This run uses the IHP SG13G2 PDK with a modified .lib file. The gates' delay, capacitance and power values were changed, so the results differ from those of the original IHP SG13G2. The other PDK files (.lef, .gds, wire RC) are unchanged.

File: src/rtl/p_encoder_pkg.sv
// Shared constants and helpers for the p_encoder priority encoder family.
package p_encoder_pkg;

    localparam int IN_W_DEFAULT = 8;

    // Reset values of the registered outputs.
    localparam int   OUT_RST_VAL = 0;
    localparam logic V_OUT_RST   = 1'b0;

    // Ceiling log2, usable in constant expressions for width derivation.
    function automatic int clog2_f(input int value);
        int result;
        int v;
        result = 0;
        v      = value - 1;
        while (v > 0) begin
            result = result + 1;
            v      = v >> 1;
        end
        return result;
    endfunction

endpackage

File: src/rtl/p_encoder_comb.sv
// Combinational priority scan: index of the highest set request bit, plus
// an "any request" flag gated by the enable.
module p_encoder_comb
    import p_encoder_pkg::*;
#(
    parameter int IN_W  = IN_W_DEFAULT,
    parameter int OUT_W = clog2_f(IN_W)
) (
    input  logic             en,
    input  logic [IN_W-1:0]  in,
    output logic [OUT_W-1:0] idx,
    output logic             any
);

    always_comb begin
        // NOTE: every output gets a default first so no path can infer a latch.
        idx = '0;
        // Ascending scan: a later (higher) set bit overwrites, so the top one wins.
        for (int i = 0; i < IN_W; i++) begin
            if (in[i]) begin
                idx = OUT_W'(i);
            end
        end
        any = en & (|in);
    end

endmodule

File: src/rtl/p_encoder_8_3.sv
// 8-to-3 priority encoder with enable, registered index and valid flag.
// Define P_ENCODER_CASCADE_EN to add the eo/gs cascade outputs.
module p_encoder_8_3
    import p_encoder_pkg::*;
#(
    parameter int IN_W = IN_W_DEFAULT,
    localparam int OUT_W = clog2_f(IN_W)
) (
    input  logic             clk,
    input  logic             rst,
    input  logic             en,
    input  logic [IN_W-1:0]  in,
    output logic             v_out,
    output logic [OUT_W-1:0] out
`ifdef P_ENCODER_CASCADE_EN
    ,
    output logic             eo,
    output logic             gs
`endif
);

    if (IN_W < 2 || (IN_W & (IN_W - 1)) != 0) begin : g_bad_in_w
        $error("p_encoder_8_3: IN_W must be a power of two and at least 2");
    end

    logic [OUT_W-1:0] idx;
    logic             any;

    logic [OUT_W-1:0] out_d, out_q;
    logic             v_out_d, v_out_q;

    p_encoder_comb #(
        .IN_W  (IN_W),
        .OUT_W (OUT_W)
    ) u_comb (
        .en  (en),
        .in  (in),
        .idx (idx),
        .any (any)
    );

    always_comb begin
        v_out_d = any;
        out_d   = any ? idx : OUT_W'(OUT_RST_VAL);
    end

    // NOTE: posedge rst in the sensitivity list makes the clear immediate; state uses <= only.
    always_ff @(posedge clk or posedge rst) begin
        if (rst) begin
            out_q   <= OUT_W'(OUT_RST_VAL);
            v_out_q <= V_OUT_RST;
        end else begin
            out_q   <= out_d;
            v_out_q <= v_out_d;
        end
    end

    assign out   = out_q;
    assign v_out = v_out_q;

`ifdef P_ENCODER_CASCADE_EN
    logic eo_d, eo_q;
    logic gs_d, gs_q;

    always_comb begin
        eo_d = en & ~(|in);
        gs_d = any;
    end

    always_ff @(posedge clk or posedge rst) begin
        if (rst) begin
            eo_q <= 1'b0;
            gs_q <= 1'b0;
        end else begin
            eo_q <= eo_d;
            gs_q <= gs_d;
        end
    end

    assign eo = eo_q;
    assign gs = gs_q;
`endif

`ifndef SYNTHESIS
    a_in_known : assert property (@(posedge clk) disable iff (rst) en |-> !$isunknown(in))
        else $error("p_encoder_8_3: X/Z on in while en=1");
`endif

endmodule

File: config.mk
export PLATFORM = ihp-sg13g2
export DESIGN_NAME = p_encoder_8_3
export DESIGN_NICKNAME = d
export VERILOG_FILES = /design/src/rtl/p_encoder_pkg.sv /design/src/rtl/p_encoder_comb.sv /design/src/rtl/p_encoder_8_3.sv
export SDC_FILE = /design/constraint.sdc
export NUM_CORES = 1
export LEC_CHECK = 0
export BUFFER_PORTS_ARGS = -buffer_cell sg13g2_buf_2
export CAP_MARGIN = 20
export CORE_AREA = 25 25 88 91
export CTS_BUF_LIST = sg13g2_buf_4 sg13g2_buf_8
export DETAILED_ROUTE_END_ITERATION = 6
export DIE_AREA = 0 0 113 116
export LIB_FILES = /design/modified/sg13g2_stdcell_typ_1p20V_25C.lib
export PLACE_DENSITY_LB_ADDON = 0.3
export SLEW_MARGIN = 10
export SYNTH_ARGS = -nofsm -noshare
export SYNTH_HDL_FRONTEND = slang
export SYNTH_SLANG_ARGS = --single-unit
File: constraint.sdc
create_clock -name clk -period 0.8 [get_ports clk]
set_input_delay 0.24 -clock clk [delete_from_list [all_inputs] [get_ports clk]]
set_output_delay 0.24 -clock clk [all_outputs]
set_load 0.01 [all_outputs]
File: ihp-sg13g2_excerpts/config.mk
# Some lines of ihp-sg13g2/config.mk
# A value set with ?= is a default, which the design's own settings replace.
export DONT_USE_CELLS += \
sg13g2_lgcp_1 \
sg13g2_sighold \
sg13g2_slgcp_1 \
sg13g2_dfrbp_2
export CORE_MARGIN ?= 17.5
export PLACE_DENSITY ?= 0.65
export MIN_ROUTING_LAYER    ?= Metal2
export MAX_ROUTING_LAYER    ?= Metal5
File: ihp-sg13g2_excerpts/tech.lef
# Some lines of ihp-sg13g2/lef/sg13g2_tech.lef
LAYER Metal1
  TYPE ROUTING ;
  DIRECTION HORIZONTAL ;
  PITCH 0.42 ;
  WIDTH 0.16 ;
END Metal1
LAYER Metal2
  TYPE ROUTING ;
  DIRECTION VERTICAL ;
  PITCH 0.48 ;
  WIDTH 0.20 ;
END Metal2
LAYER Metal3
  TYPE ROUTING ;
  DIRECTION HORIZONTAL ;
  PITCH 0.42 ;
  WIDTH 0.20 ;
END Metal3
LAYER Metal4
  TYPE ROUTING ;
  DIRECTION VERTICAL ;
  PITCH 0.48 ;
  WIDTH 0.20 ;
END Metal4
LAYER Metal5
  TYPE ROUTING ;
  DIRECTION HORIZONTAL ;
  PITCH 0.42 ;
  WIDTH 0.20 ;
END Metal5
# Some lines of ihp-sg13g2/lef/sg13g2_stdcell.lef
SITE CoreSite
  CLASS CORE ;
  SIZE 0.48 BY 3.78 ;
END CoreSite
File: ihp-sg13g2_excerpts/setRC.tcl
# Some lines of ihp-sg13g2/setRC.tcl
# Resistance in kohm and capacitance in pF, per um of wire. Final timing uses extracted values instead.
set_layer_rc -layer Metal2 -resistance 2.53519E-03 -capacitance 1.69121E-04
set_layer_rc -layer Metal3 -resistance 1.54329E-03 -capacitance 1.82832E-04
set_layer_rc -layer Metal4 -resistance 6.31424E-04 -capacitance 1.66454E-04
set_layer_rc -layer Metal5 -resistance 6.84051E-04 -capacitance 8.57431E-05
set_wire_rc -signal -resistance 2.07259E-03 -capacitance 1.73072E-04
set_wire_rc -clock -resistance 2.48603E-03 -capacitance 1.44812E-04
File: ihp-sg13g2_excerpts/modified/cells.lib
/* modified .lib (not the original values) */
/* Excerpt of the modified library that the flow read. It holds, for a selection of cell families,
   the type with the most total area after synthesis. Some cells of the worst setup path after
   layout are included. Some of that path's arcs have their delay table, with only the index points
   near the path's slews and loads. Further tables are examples, with their first few index points
   only. Everything else is left out. */
/* /design/modified/sg13g2_stdcell_typ_1p20V_25C.lib (modified) */
library (sg13g2_stdcell_typ_1p20V_25C) {
  delay_model : table_lookup;
  capacitive_load_unit (1,pf);
  leakage_power_unit : "1pW";
  time_unit : "1ns";
  voltage_unit : "1V";
  input_threshold_pct_fall : 50;
  input_threshold_pct_rise : 50;
  nom_voltage : 1.2;
  output_threshold_pct_fall : 50;
  output_threshold_pct_rise : 50;
  slew_lower_threshold_pct_fall : 20;
  slew_lower_threshold_pct_rise : 20;
  slew_upper_threshold_pct_fall : 80;
  slew_upper_threshold_pct_rise : 80;
  power_lut_template (POWER_7x7ds1) {
    variable_1 : input_transition_time;
    variable_2 : total_output_net_capacitance;
  }
  lu_table_template (TIMING_DELAY_7x7ds1) {
    variable_1 : input_net_transition;
    variable_2 : total_output_net_capacitance;
  }
  power_lut_template (passive_POWER_7x1ds1) {
    variable_1 : input_transition_time;
  }
  cell (sg13g2_a21oi_1) {
    area : 9.072;
    cell_leakage_power : 91.5816;
    pin (Y) {
      direction : "output";
      function : "!((A1*A2)+B1)";
      timing () {
        related_pin : "A1";
        timing_sense : negative_unate;
        timing_type : combinational;
        cell_rise (TIMING_DELAY_7x7ds1) {
          index_1 ("0.0186, 0.0966, 0.174");
          index_2 ("0.001, 0.0234, 0.039");
          values ( \
            "0.0478484, 0.182277, 0.274111", \
            "0.0741008, 0.215385, 0.307651", \
            "0.0884713, 0.243221, 0.336661" \
          );
        }
      }
      internal_power () {
        related_pin : "B1";
        rise_power (POWER_7x7ds1) {
          index_1 ("0.0186, 0.0966");
          index_2 ("0.001, 0.0234");
          values ( \
            "0.00233707, 0.00280336", \
            "0.00227512, 0.00254401" \
          );
        }
      }
    }
    pin (A1) {
      direction : "input";
      capacitance : 0.00217002;
      rise_capacitance : 0.00214986;
      fall_capacitance : 0.00219018;
    }
    pin (A2) {
      direction : "input";
      capacitance : 0.00219563;
      rise_capacitance : 0.00222899;
      fall_capacitance : 0.00216228;
    }
    pin (B1) {
      direction : "input";
      capacitance : 0.00207237;
      rise_capacitance : 0.00212314;
      fall_capacitance : 0.00202161;
    }
  }
  cell (sg13g2_and2_1) {
    area : 9.072;
    cell_leakage_power : 185.774;
    pin (X) {
      direction : "output";
      function : "(A*B)";
      timing () {
        related_pin : "A";
        timing_sense : positive_unate;
        timing_type : combinational;
        cell_rise (TIMING_DELAY_7x7ds1) {
          index_1 ("0.0186, 0.0966, 0.174");
          index_2 ("0.001, 0.0234, 0.039");
          values ( \
            "0.0450823, 0.0918558, 0.121574", \
            "0.0669713, 0.114407, 0.144073", \
            "0.0813355, 0.129333, 0.159153" \
          );
        }
      }
    }
    pin (A) {
      direction : "input";
      capacitance : 0.00251713;
      rise_capacitance : 0.00251893;
      fall_capacitance : 0.00251533;
    }
    pin (B) {
      direction : "input";
      capacitance : 0.00251076;
      rise_capacitance : 0.0025636;
      fall_capacitance : 0.00245791;
    }
  }
  cell (sg13g2_buf_2) {
    area : 9.072;
    pin (X) {
      direction : "output";
      function : "A";
      timing () {
        related_pin : "A";
        timing_sense : positive_unate;
        timing_type : combinational;
        cell_rise (TIMING_DELAY_7x7ds1) {
          index_1 ("0.0186, 0.0966");
          index_2 ("0.001, 0.0468, 0.078");
          values ( \
            "0.0504615, 0.113582, 0.15297", \
            "0.0841576, 0.148251, 0.187596" \
          );
        }
      }
    }
    pin (A) {
      direction : "input";
      capacitance : 0.00199064;
      rise_capacitance : 0.00202388;
      fall_capacitance : 0.0019574;
    }
  }
  cell (sg13g2_dfrbpq_1) {
    area : 48.9888;
    cell_leakage_power : 806.615;
    pin (Q) {
      direction : "output";
      function : "IQ";
      timing () {
        related_pin : "CLK";
        timing_sense : non_unate;
        timing_type : rising_edge;
        cell_rise (TIMING_DELAY_7x7ds1) {
          index_1 ("0.0186, 0.0966");
          index_2 ("0.001, 0.0234, 0.039");
          values ( \
            "0.17038, 0.241496, 0.28871", \
            "0.211332, 0.283075, 0.330416" \
          );
        }
      }
    }
    pin (CLK) {
      direction : "input";
      capacitance : 0.00240962;
      rise_capacitance : 0.00258333;
      fall_capacitance : 0.00220696;
      internal_power () {
        rise_power (passive_POWER_7x1ds1) {
          index_1 ("0.0186, 0.0966, 0.174");
          values ( \
            "0.0174539, 0.0168436, 0.0168853" \
          );
        }
      }
    }
    pin (D) {
      direction : "input";
      capacitance : 0.00123507;
      rise_capacitance : 0.00122629;
      fall_capacitance : 0.00124386;
    }
    pin (RESET_B) {
      direction : "input";
      capacitance : 0.00442539;
      rise_capacitance : 0.00443403;
      fall_capacitance : 0.00441819;
    }
    ff (IQ,IQN) {
      clear : "RESET_B'";
      clocked_on : "CLK";
      next_state : "D";
    }
  }
  cell (sg13g2_inv_1) {
    area : 5.4432;
    cell_leakage_power : 112.146;
    pin (Y) {
      direction : "output";
      function : "!(A)";
      timing () {
        related_pin : "A";
        timing_sense : negative_unate;
        timing_type : combinational;
        cell_rise (TIMING_DELAY_7x7ds1) {
          index_1 ("0.0186, 0.0966, 0.174");
          index_2 ("0.001, 0.0234, 0.039");
          values ( \
            "0.0183026, 0.0755582, 0.114042", \
            "0.0354517, 0.113367, 0.153384", \
            "0.0440188, 0.143317, 0.188001" \
          );
        }
      }
    }
    pin (A) {
      direction : "input";
      capacitance : 0.00223661;
      rise_capacitance : 0.00227698;
      fall_capacitance : 0.00219625;
    }
  }
  cell (sg13g2_nor2_1) {
    area : 7.2576;
    cell_leakage_power : 114.434;
    pin (Y) {
      direction : "output";
      function : "!(A+B)";
      timing () {
        related_pin : "A";
        timing_sense : negative_unate;
        timing_type : combinational;
        cell_rise (TIMING_DELAY_7x7ds1) {
          index_1 ("0.0186, 0.0966, 0.174");
          index_2 ("0.001, 0.0234, 0.039");
          values ( \
            "0.0444648, 0.183292, 0.278458", \
            "0.0695472, 0.216282, 0.311768", \
            "0.0831761, 0.245068, 0.341772" \
          );
        }
      }
      internal_power () {
        related_pin : "B";
        rise_power (POWER_7x7ds1) {
          index_1 ("0.0186, 0.0966");
          index_2 ("0.001, 0.0234, 0.039");
          values ( \
            "0.00259791, 0.00308382, 0.00308673", \
            "0.00250089, 0.00278923, 0.00283054" \
          );
        }
      }
    }
    pin (A) {
      direction : "input";
      capacitance : 0.0022501;
      rise_capacitance : 0.00222901;
      fall_capacitance : 0.00227119;
    }
    pin (B) {
      direction : "input";
      capacitance : 0.0021601;
      rise_capacitance : 0.00221465;
      fall_capacitance : 0.00210555;
    }
  }
  cell (sg13g2_o21ai_1) {
    area : 9.072;
    cell_leakage_power : 145.636;
    pin (Y) {
      direction : "output";
      function : "!((A1+A2)*B1)";
      timing () {
        related_pin : "A1";
        timing_sense : negative_unate;
        timing_type : combinational;
        cell_rise (TIMING_DELAY_7x7ds1) {
          index_1 ("0.0186, 0.0966, 0.174");
          index_2 ("0.001, 0.0234");
          values ( \
            "0.0641678, 0.214682", \
            "0.0915344, 0.245791", \
            "0.109329, 0.272414" \
          );
        }
      }
    }
    pin (A1) {
      direction : "input";
      capacitance : 0.00225894;
      rise_capacitance : 0.002321;
      fall_capacitance : 0.00219688;
    }
    pin (A2) {
      direction : "input";
      capacitance : 0.0022382;
      rise_capacitance : 0.00236345;
      fall_capacitance : 0.00211295;
    }
    pin (B1) {
      direction : "input";
      capacitance : 0.00215045;
      rise_capacitance : 0.00221075;
      fall_capacitance : 0.00209016;
    }
  }
}
The following results are with the modified .lib, not the original.
# After elaboration in Yosys (flattened, before gate mapping)
# Cells that the tools add are included.
# totals
regBits	4
latchBits	0
mem_bits_rw	0
romBits	0
word_cells	12
memories	0
# classes
addsub	0
multipliers	0
div_mod_pow	0
magnitude_cmp	0
eq_ne	0
shifts	0
mux	8
bitwise_logic	1
n_reduce_logical	1
# ops
cell	n
3-bit 2-to-1 mux	5
8-bit OR reduction	1
2-bit 2-to-1 mux	2
1-bit bitwise AND	1
1-bit 2-to-1 mux	1

# Depth between registers and ports, before layout
# logic_depth
word_depth	8
depth_mapped	3

# Hierarchy
# A second synthesis with hierarchy kept.
# hier_totals
cells_unflattened	21
area_unflattened_um2	359.3
# by_module_without_submodules
module	n_inst	cells_each	area_per_inst_um2	seq_area_each_um2
p_encoder_8_3	1	8	228.6	196.0
p_encoder_comb	1	13	130.6	0.0

# Worst setup path after synthesis
# OpenSTA, ideal clock, no wires.
# synth_path
path_kind	input to register
from	input in[1]
to	register out_q[0] (netlist: out[0])
setup_ps	150
arrival_time_ps	467
required_ps	650
path_slack_ps	183
cell_stages	3
cell_sequence	nor2b_2 > o21ai_1 > a221oi_1
# synth_between
elab_chain_len	8
# synth_rtl
item	line	text
start: declaration	p_encoder_8_3.sv:12	input logic [IN_W-1:0] in,
1-bit 2-to-1 mux	p_encoder_comb.sv:20	if (in[i]) begin
2-bit 2-to-1 mux (2 in series)	p_encoder_comb.sv:20	
3-bit 2-to-1 mux (4 in series)	p_encoder_comb.sv:20	
3-bit 2-to-1 mux *	p_encoder_8_3.sv:44	out_d = any ? idx : OUT_W'(OUT_RST_VAL);
net out_d[0]	p_encoder_8_3.sv:29	logic [OUT_W-1:0] out_d, out_q;
end signal: assignment	p_encoder_8_3.sv:50	out_q <= OUT_W'(OUT_RST_VAL);
end signal: assignment	p_encoder_8_3.sv:53	out_q <= out_d;
end: declaration	p_encoder_8_3.sv:29	
# Mark *: on every way through the listed nets, which the timed path passes. The rest lies on a longest branch.

# Final worst setup path
# layout_path
from	register out_q[2] (netlist: out[2])
to	output out[2]
# layout_lines
item	line	text
end: declaration	p_encoder_8_3.sv:14	output logic [OUT_W-1:0] out
# No word-level cell between the ends.

# Cells and area after synthesis, for the excerpt's cell types
# synth_cells_by_type
cell_type	n	total_area_um2
dfrbpq_1	4	196.0
nor2_1	4	29.0
a21oi_1	3	27.2
o21ai_1	2	18.1
inv_1	3	16.3
and2_1	1	9.1
other types (3)	3	49.0
total	20	344.7

# Worst setup path after layout, arc by arc
# Extracted parasitics: loads include the wires, and delays are computed at the effective capacitance, not at the whole load.
# layout_launch
path_kind	register to output
launch_clk_at_ns	0.1332
# layout_path_arcs
cell_type	arc	edges	wire_delay_in_ns	input_slew_ns	fanout	load_cap_pF	cell_delay_ns	t_out_ns
dfrbpq_1	CLK -> Q	rise -> rise	0.0000	0.0232	1	0.0031	0.1796	0.3128
buf_2	A -> X	rise -> rise	0.0000	0.0270	1	0.0161	0.0748	0.3876
# layout_capture
arrival_time_ns	0.3880
required_ns	0.5600
path_slack_ns	0.1720

The following results are with the modified .lib, not the original.
==> impl_metrics.env <==
export IMPL_p_leak_nw=240
export IMPL_arrival_ns=0.39
export IMPL_grt_util_all_layers_pct=1.28
export IMPL_cts_tree="done"
export IMPL_p_sw_mw=0.0695
export IMPL_crit_chain="buf_2"
export IMPL_slowest_delay_ns=0.18
export IMPL_crit_slowest_cell="dfrbpq_1"
export IMPL_startpoint_type="register"
export IMPL_max_cap_violations=0
export IMPL_yosys_warnings=1
export IMPL_vdd_drop_max_v=0.00601
export IMPL_hold_path_depth=3
export IMPL_synth_cells=20
export IMPL_path_clk_slew_ns=0.02
export IMPL_slew_violations=0
export IMPL_die_area_um2=13100
export IMPL_syn_nets=31
export IMPL_hold_path_class="input port to register"
export IMPL_crit_family="flip-flops"
export IMPL_tns_ns=0
export IMPL_min_period_ns=0.628
export IMPL_grt_max_degree=5
export IMPL_cts_sinks=4
export IMPL_synth_cell_types=9
export IMPL_dp_hpwl_um=890
export IMPL_status="completed"
export IMPL_internal_power_mw=0.709
export IMPL_nWellTaps=0
export IMPL_slew_headroom_pct=95.0
export IMPL_grt_remaining_overflow=0
export IMPL_ant_nets=0
export IMPL_clk_path_buf_depth=2
export IMPL_vias=179
export IMPL_netlist_area_um2=345
export IMPL_drt_initial_drc_count=13
export IMPL_fillers=303
export IMPL_stdcell_area_um2=515
export IMPL_antenna_cells=0
export IMPL_swShare_pct=8.93
export IMPL_share_comb_of_total_power_pct=7.8
export IMPL_drc=0
export IMPL_worst_pin_slew_ns=0.125
export IMPL_end_kind="output port"
export IMPL_antenna_found_initial=0
export IMPL_multiInputGateArea_um2=132
export IMPL_area_growth_syn_to_layout_pct=49.5
export IMPL_post_route_util_pct=12.9
export IMPL_row_count=17
export IMPL_placed_cell_area_um2=472
export IMPL_yosysSeqAreaShare_pct=56.8
export IMPL_ios=15
export IMPL_wl_metal2_um=490
export IMPL_p_per_area_nw_per_um2=1510
export IMPL_core_um2=4010
export IMPL_routed_wl_mm=1.02
export IMPL_htreeDepth=1
export IMPL_drive_gt1_share_pct=51.4
export IMPL_die_w_um=113
export IMPL_p_clk_share_pct=35.3
export IMPL_postCtsSetupBuffers=0
export IMPL_start_util_pct=8.60
export IMPL_routedWlPerCell_um=27.4
export IMPL_p_total_mw=0.779
export IMPL_wl_metal3_um=525
export IMPL_drv_fanout=0
export IMPL_hold_viol=0
export IMPL_min_from="en"
export IMPL_ctsHoldBuffers=0
export IMPL_cts_resized=0
export IMPL_portBuffers=14
export IMPL_power_share_sequential_pct=56.9
export IMPL_nets=50
export IMPL_clock_fmax_mhz=1590
export IMPL_die_h_um=116
export IMPL_critical_path_buf_inv_count=1
export IMPL_rsz0062_at_grt="no"
export IMPL_worstPathRequired_ns=0.56
export IMPL_grt_pass1_vias=233
export IMPL_ys_ff_latch=4
export IMPL_cts_root_buf="buf_4"
export IMPL_grt_pass1_wl_mm=1.55
export IMPL_crit_fanout=1
export IMPL_regArea_um2=196
export IMPL_setup_violations=0
export IMPL_period_share_pct=78.5
export IMPL_criticalPathCategory="register to output port"
export IMPL_metal4WireLength_um=0
export IMPL_syn_avg_cell_area_um2=17.2
export IMPL_via_per_inst=4.84
export IMPL_globalplace_congestion=0.489
export IMPL_whs_endpoint="out[1]$_DFF_PP0_"
export IMPL_cts_buffers=3
export IMPL_firstDrtPassIters=2
-- power by group through the flow --
stage	registers [mW]	clock network [mW]	logic, mW
floorplan	0.449	0	0.0139
global placement	0.445	0	0.0623
detailed placement	0.445	0	0.0622
CTS	0.443	0.280	0.0624
global route	0.444	0.290	0.0687
finish	0.443	0.275	0.0608
-- logic make-up (layout without fill, tap and decap cells) --
kind of cell	count (synthesis)	after routing	synth area share (%)
compound gates	6	6	17.4
flops	4	4	56.8
simple gates	7	7	21.1
buf+inv	3	20	4.74
-- layout by cell type, fill, tap and decap left out --
cell	count
buf_2	14
nor2_1	4
dfrbpq_1	4
inv_1	3
a21oi_1	3
buf_4	3
o21ai_1	2
and2_1	1
nor4_2	1
nor2b_2	1
a221oi_1	1
-- cell usage after synthesis --
master	instances	area share, %
a221oi_1	1	4.2
dfrbpq_1	4	57
o21ai_1	2	5.3
nor4_2	1	6.3
and2_1	1	2.6
nor2_1	4	8.4
a21oi_1	3	7.9
nor2b_2	1	3.7
inv_1	3	4.7
-- sequential cells by signal, indices dropped and copies added, names as in the netlist --
signal and count:
out 3, v_out 1
-- per-stage QoR --
stage	setup WS, ns	instances	hold slack, ns
3_3_place_gp	0.0940	34	0.419
5_1_grt	0.144	37	0.298
6_report	0.172	37	0.271
2_1_floorplan	0.183	20	0.340
3_5_place_dp	0.0753	34	0.414
4_1_cts	0.162	37	0.272
-- tightest hold or removal path, stage by stage --
cell	delay [ns]
buf_2	0.05
inv_1	0.04
a21oi_1	0.03
-- routing by layer --
layer	up-vias	GRT usage (%)	part of all wire (%)
Metal1	106	-	-
Metal3	0	2.27	52
Metal2	73	2.88	48
Metal4	0	0	0
Metal5	-	0	0
-- cell type report --
class	instances	area share [%]
Clock buffer	3	8.45
Inverter	3	3.17
Multi-Input combinational cell	13	25.7
Sequential cell	4	38.0
Timing Repair Buffer	14	24.6
-- how the worst max path moves through the flow --
stage	startpoint	to	slack, ns	depth (start not counted)
2_1_floorplan	in[1]	out[0]$_DFF_PP0_	0.18	3
3_3_place_gp	in[1]	out[0]$_DFF_PP0_	0.09	4
3_5_place_dp	in[1]	out[0]$_DFF_PP0_	0.08	4
4_1_cts	out[2]$_DFF_PP0_	out[2]	0.16	1
5_1_grt	out[1]$_DFF_PP0_	out[1]	0.14	1
6_report	out[2]$_DFF_PP0_	out[2]	0.17	1
Note: power is estimated with default switching activity, not from simulation.
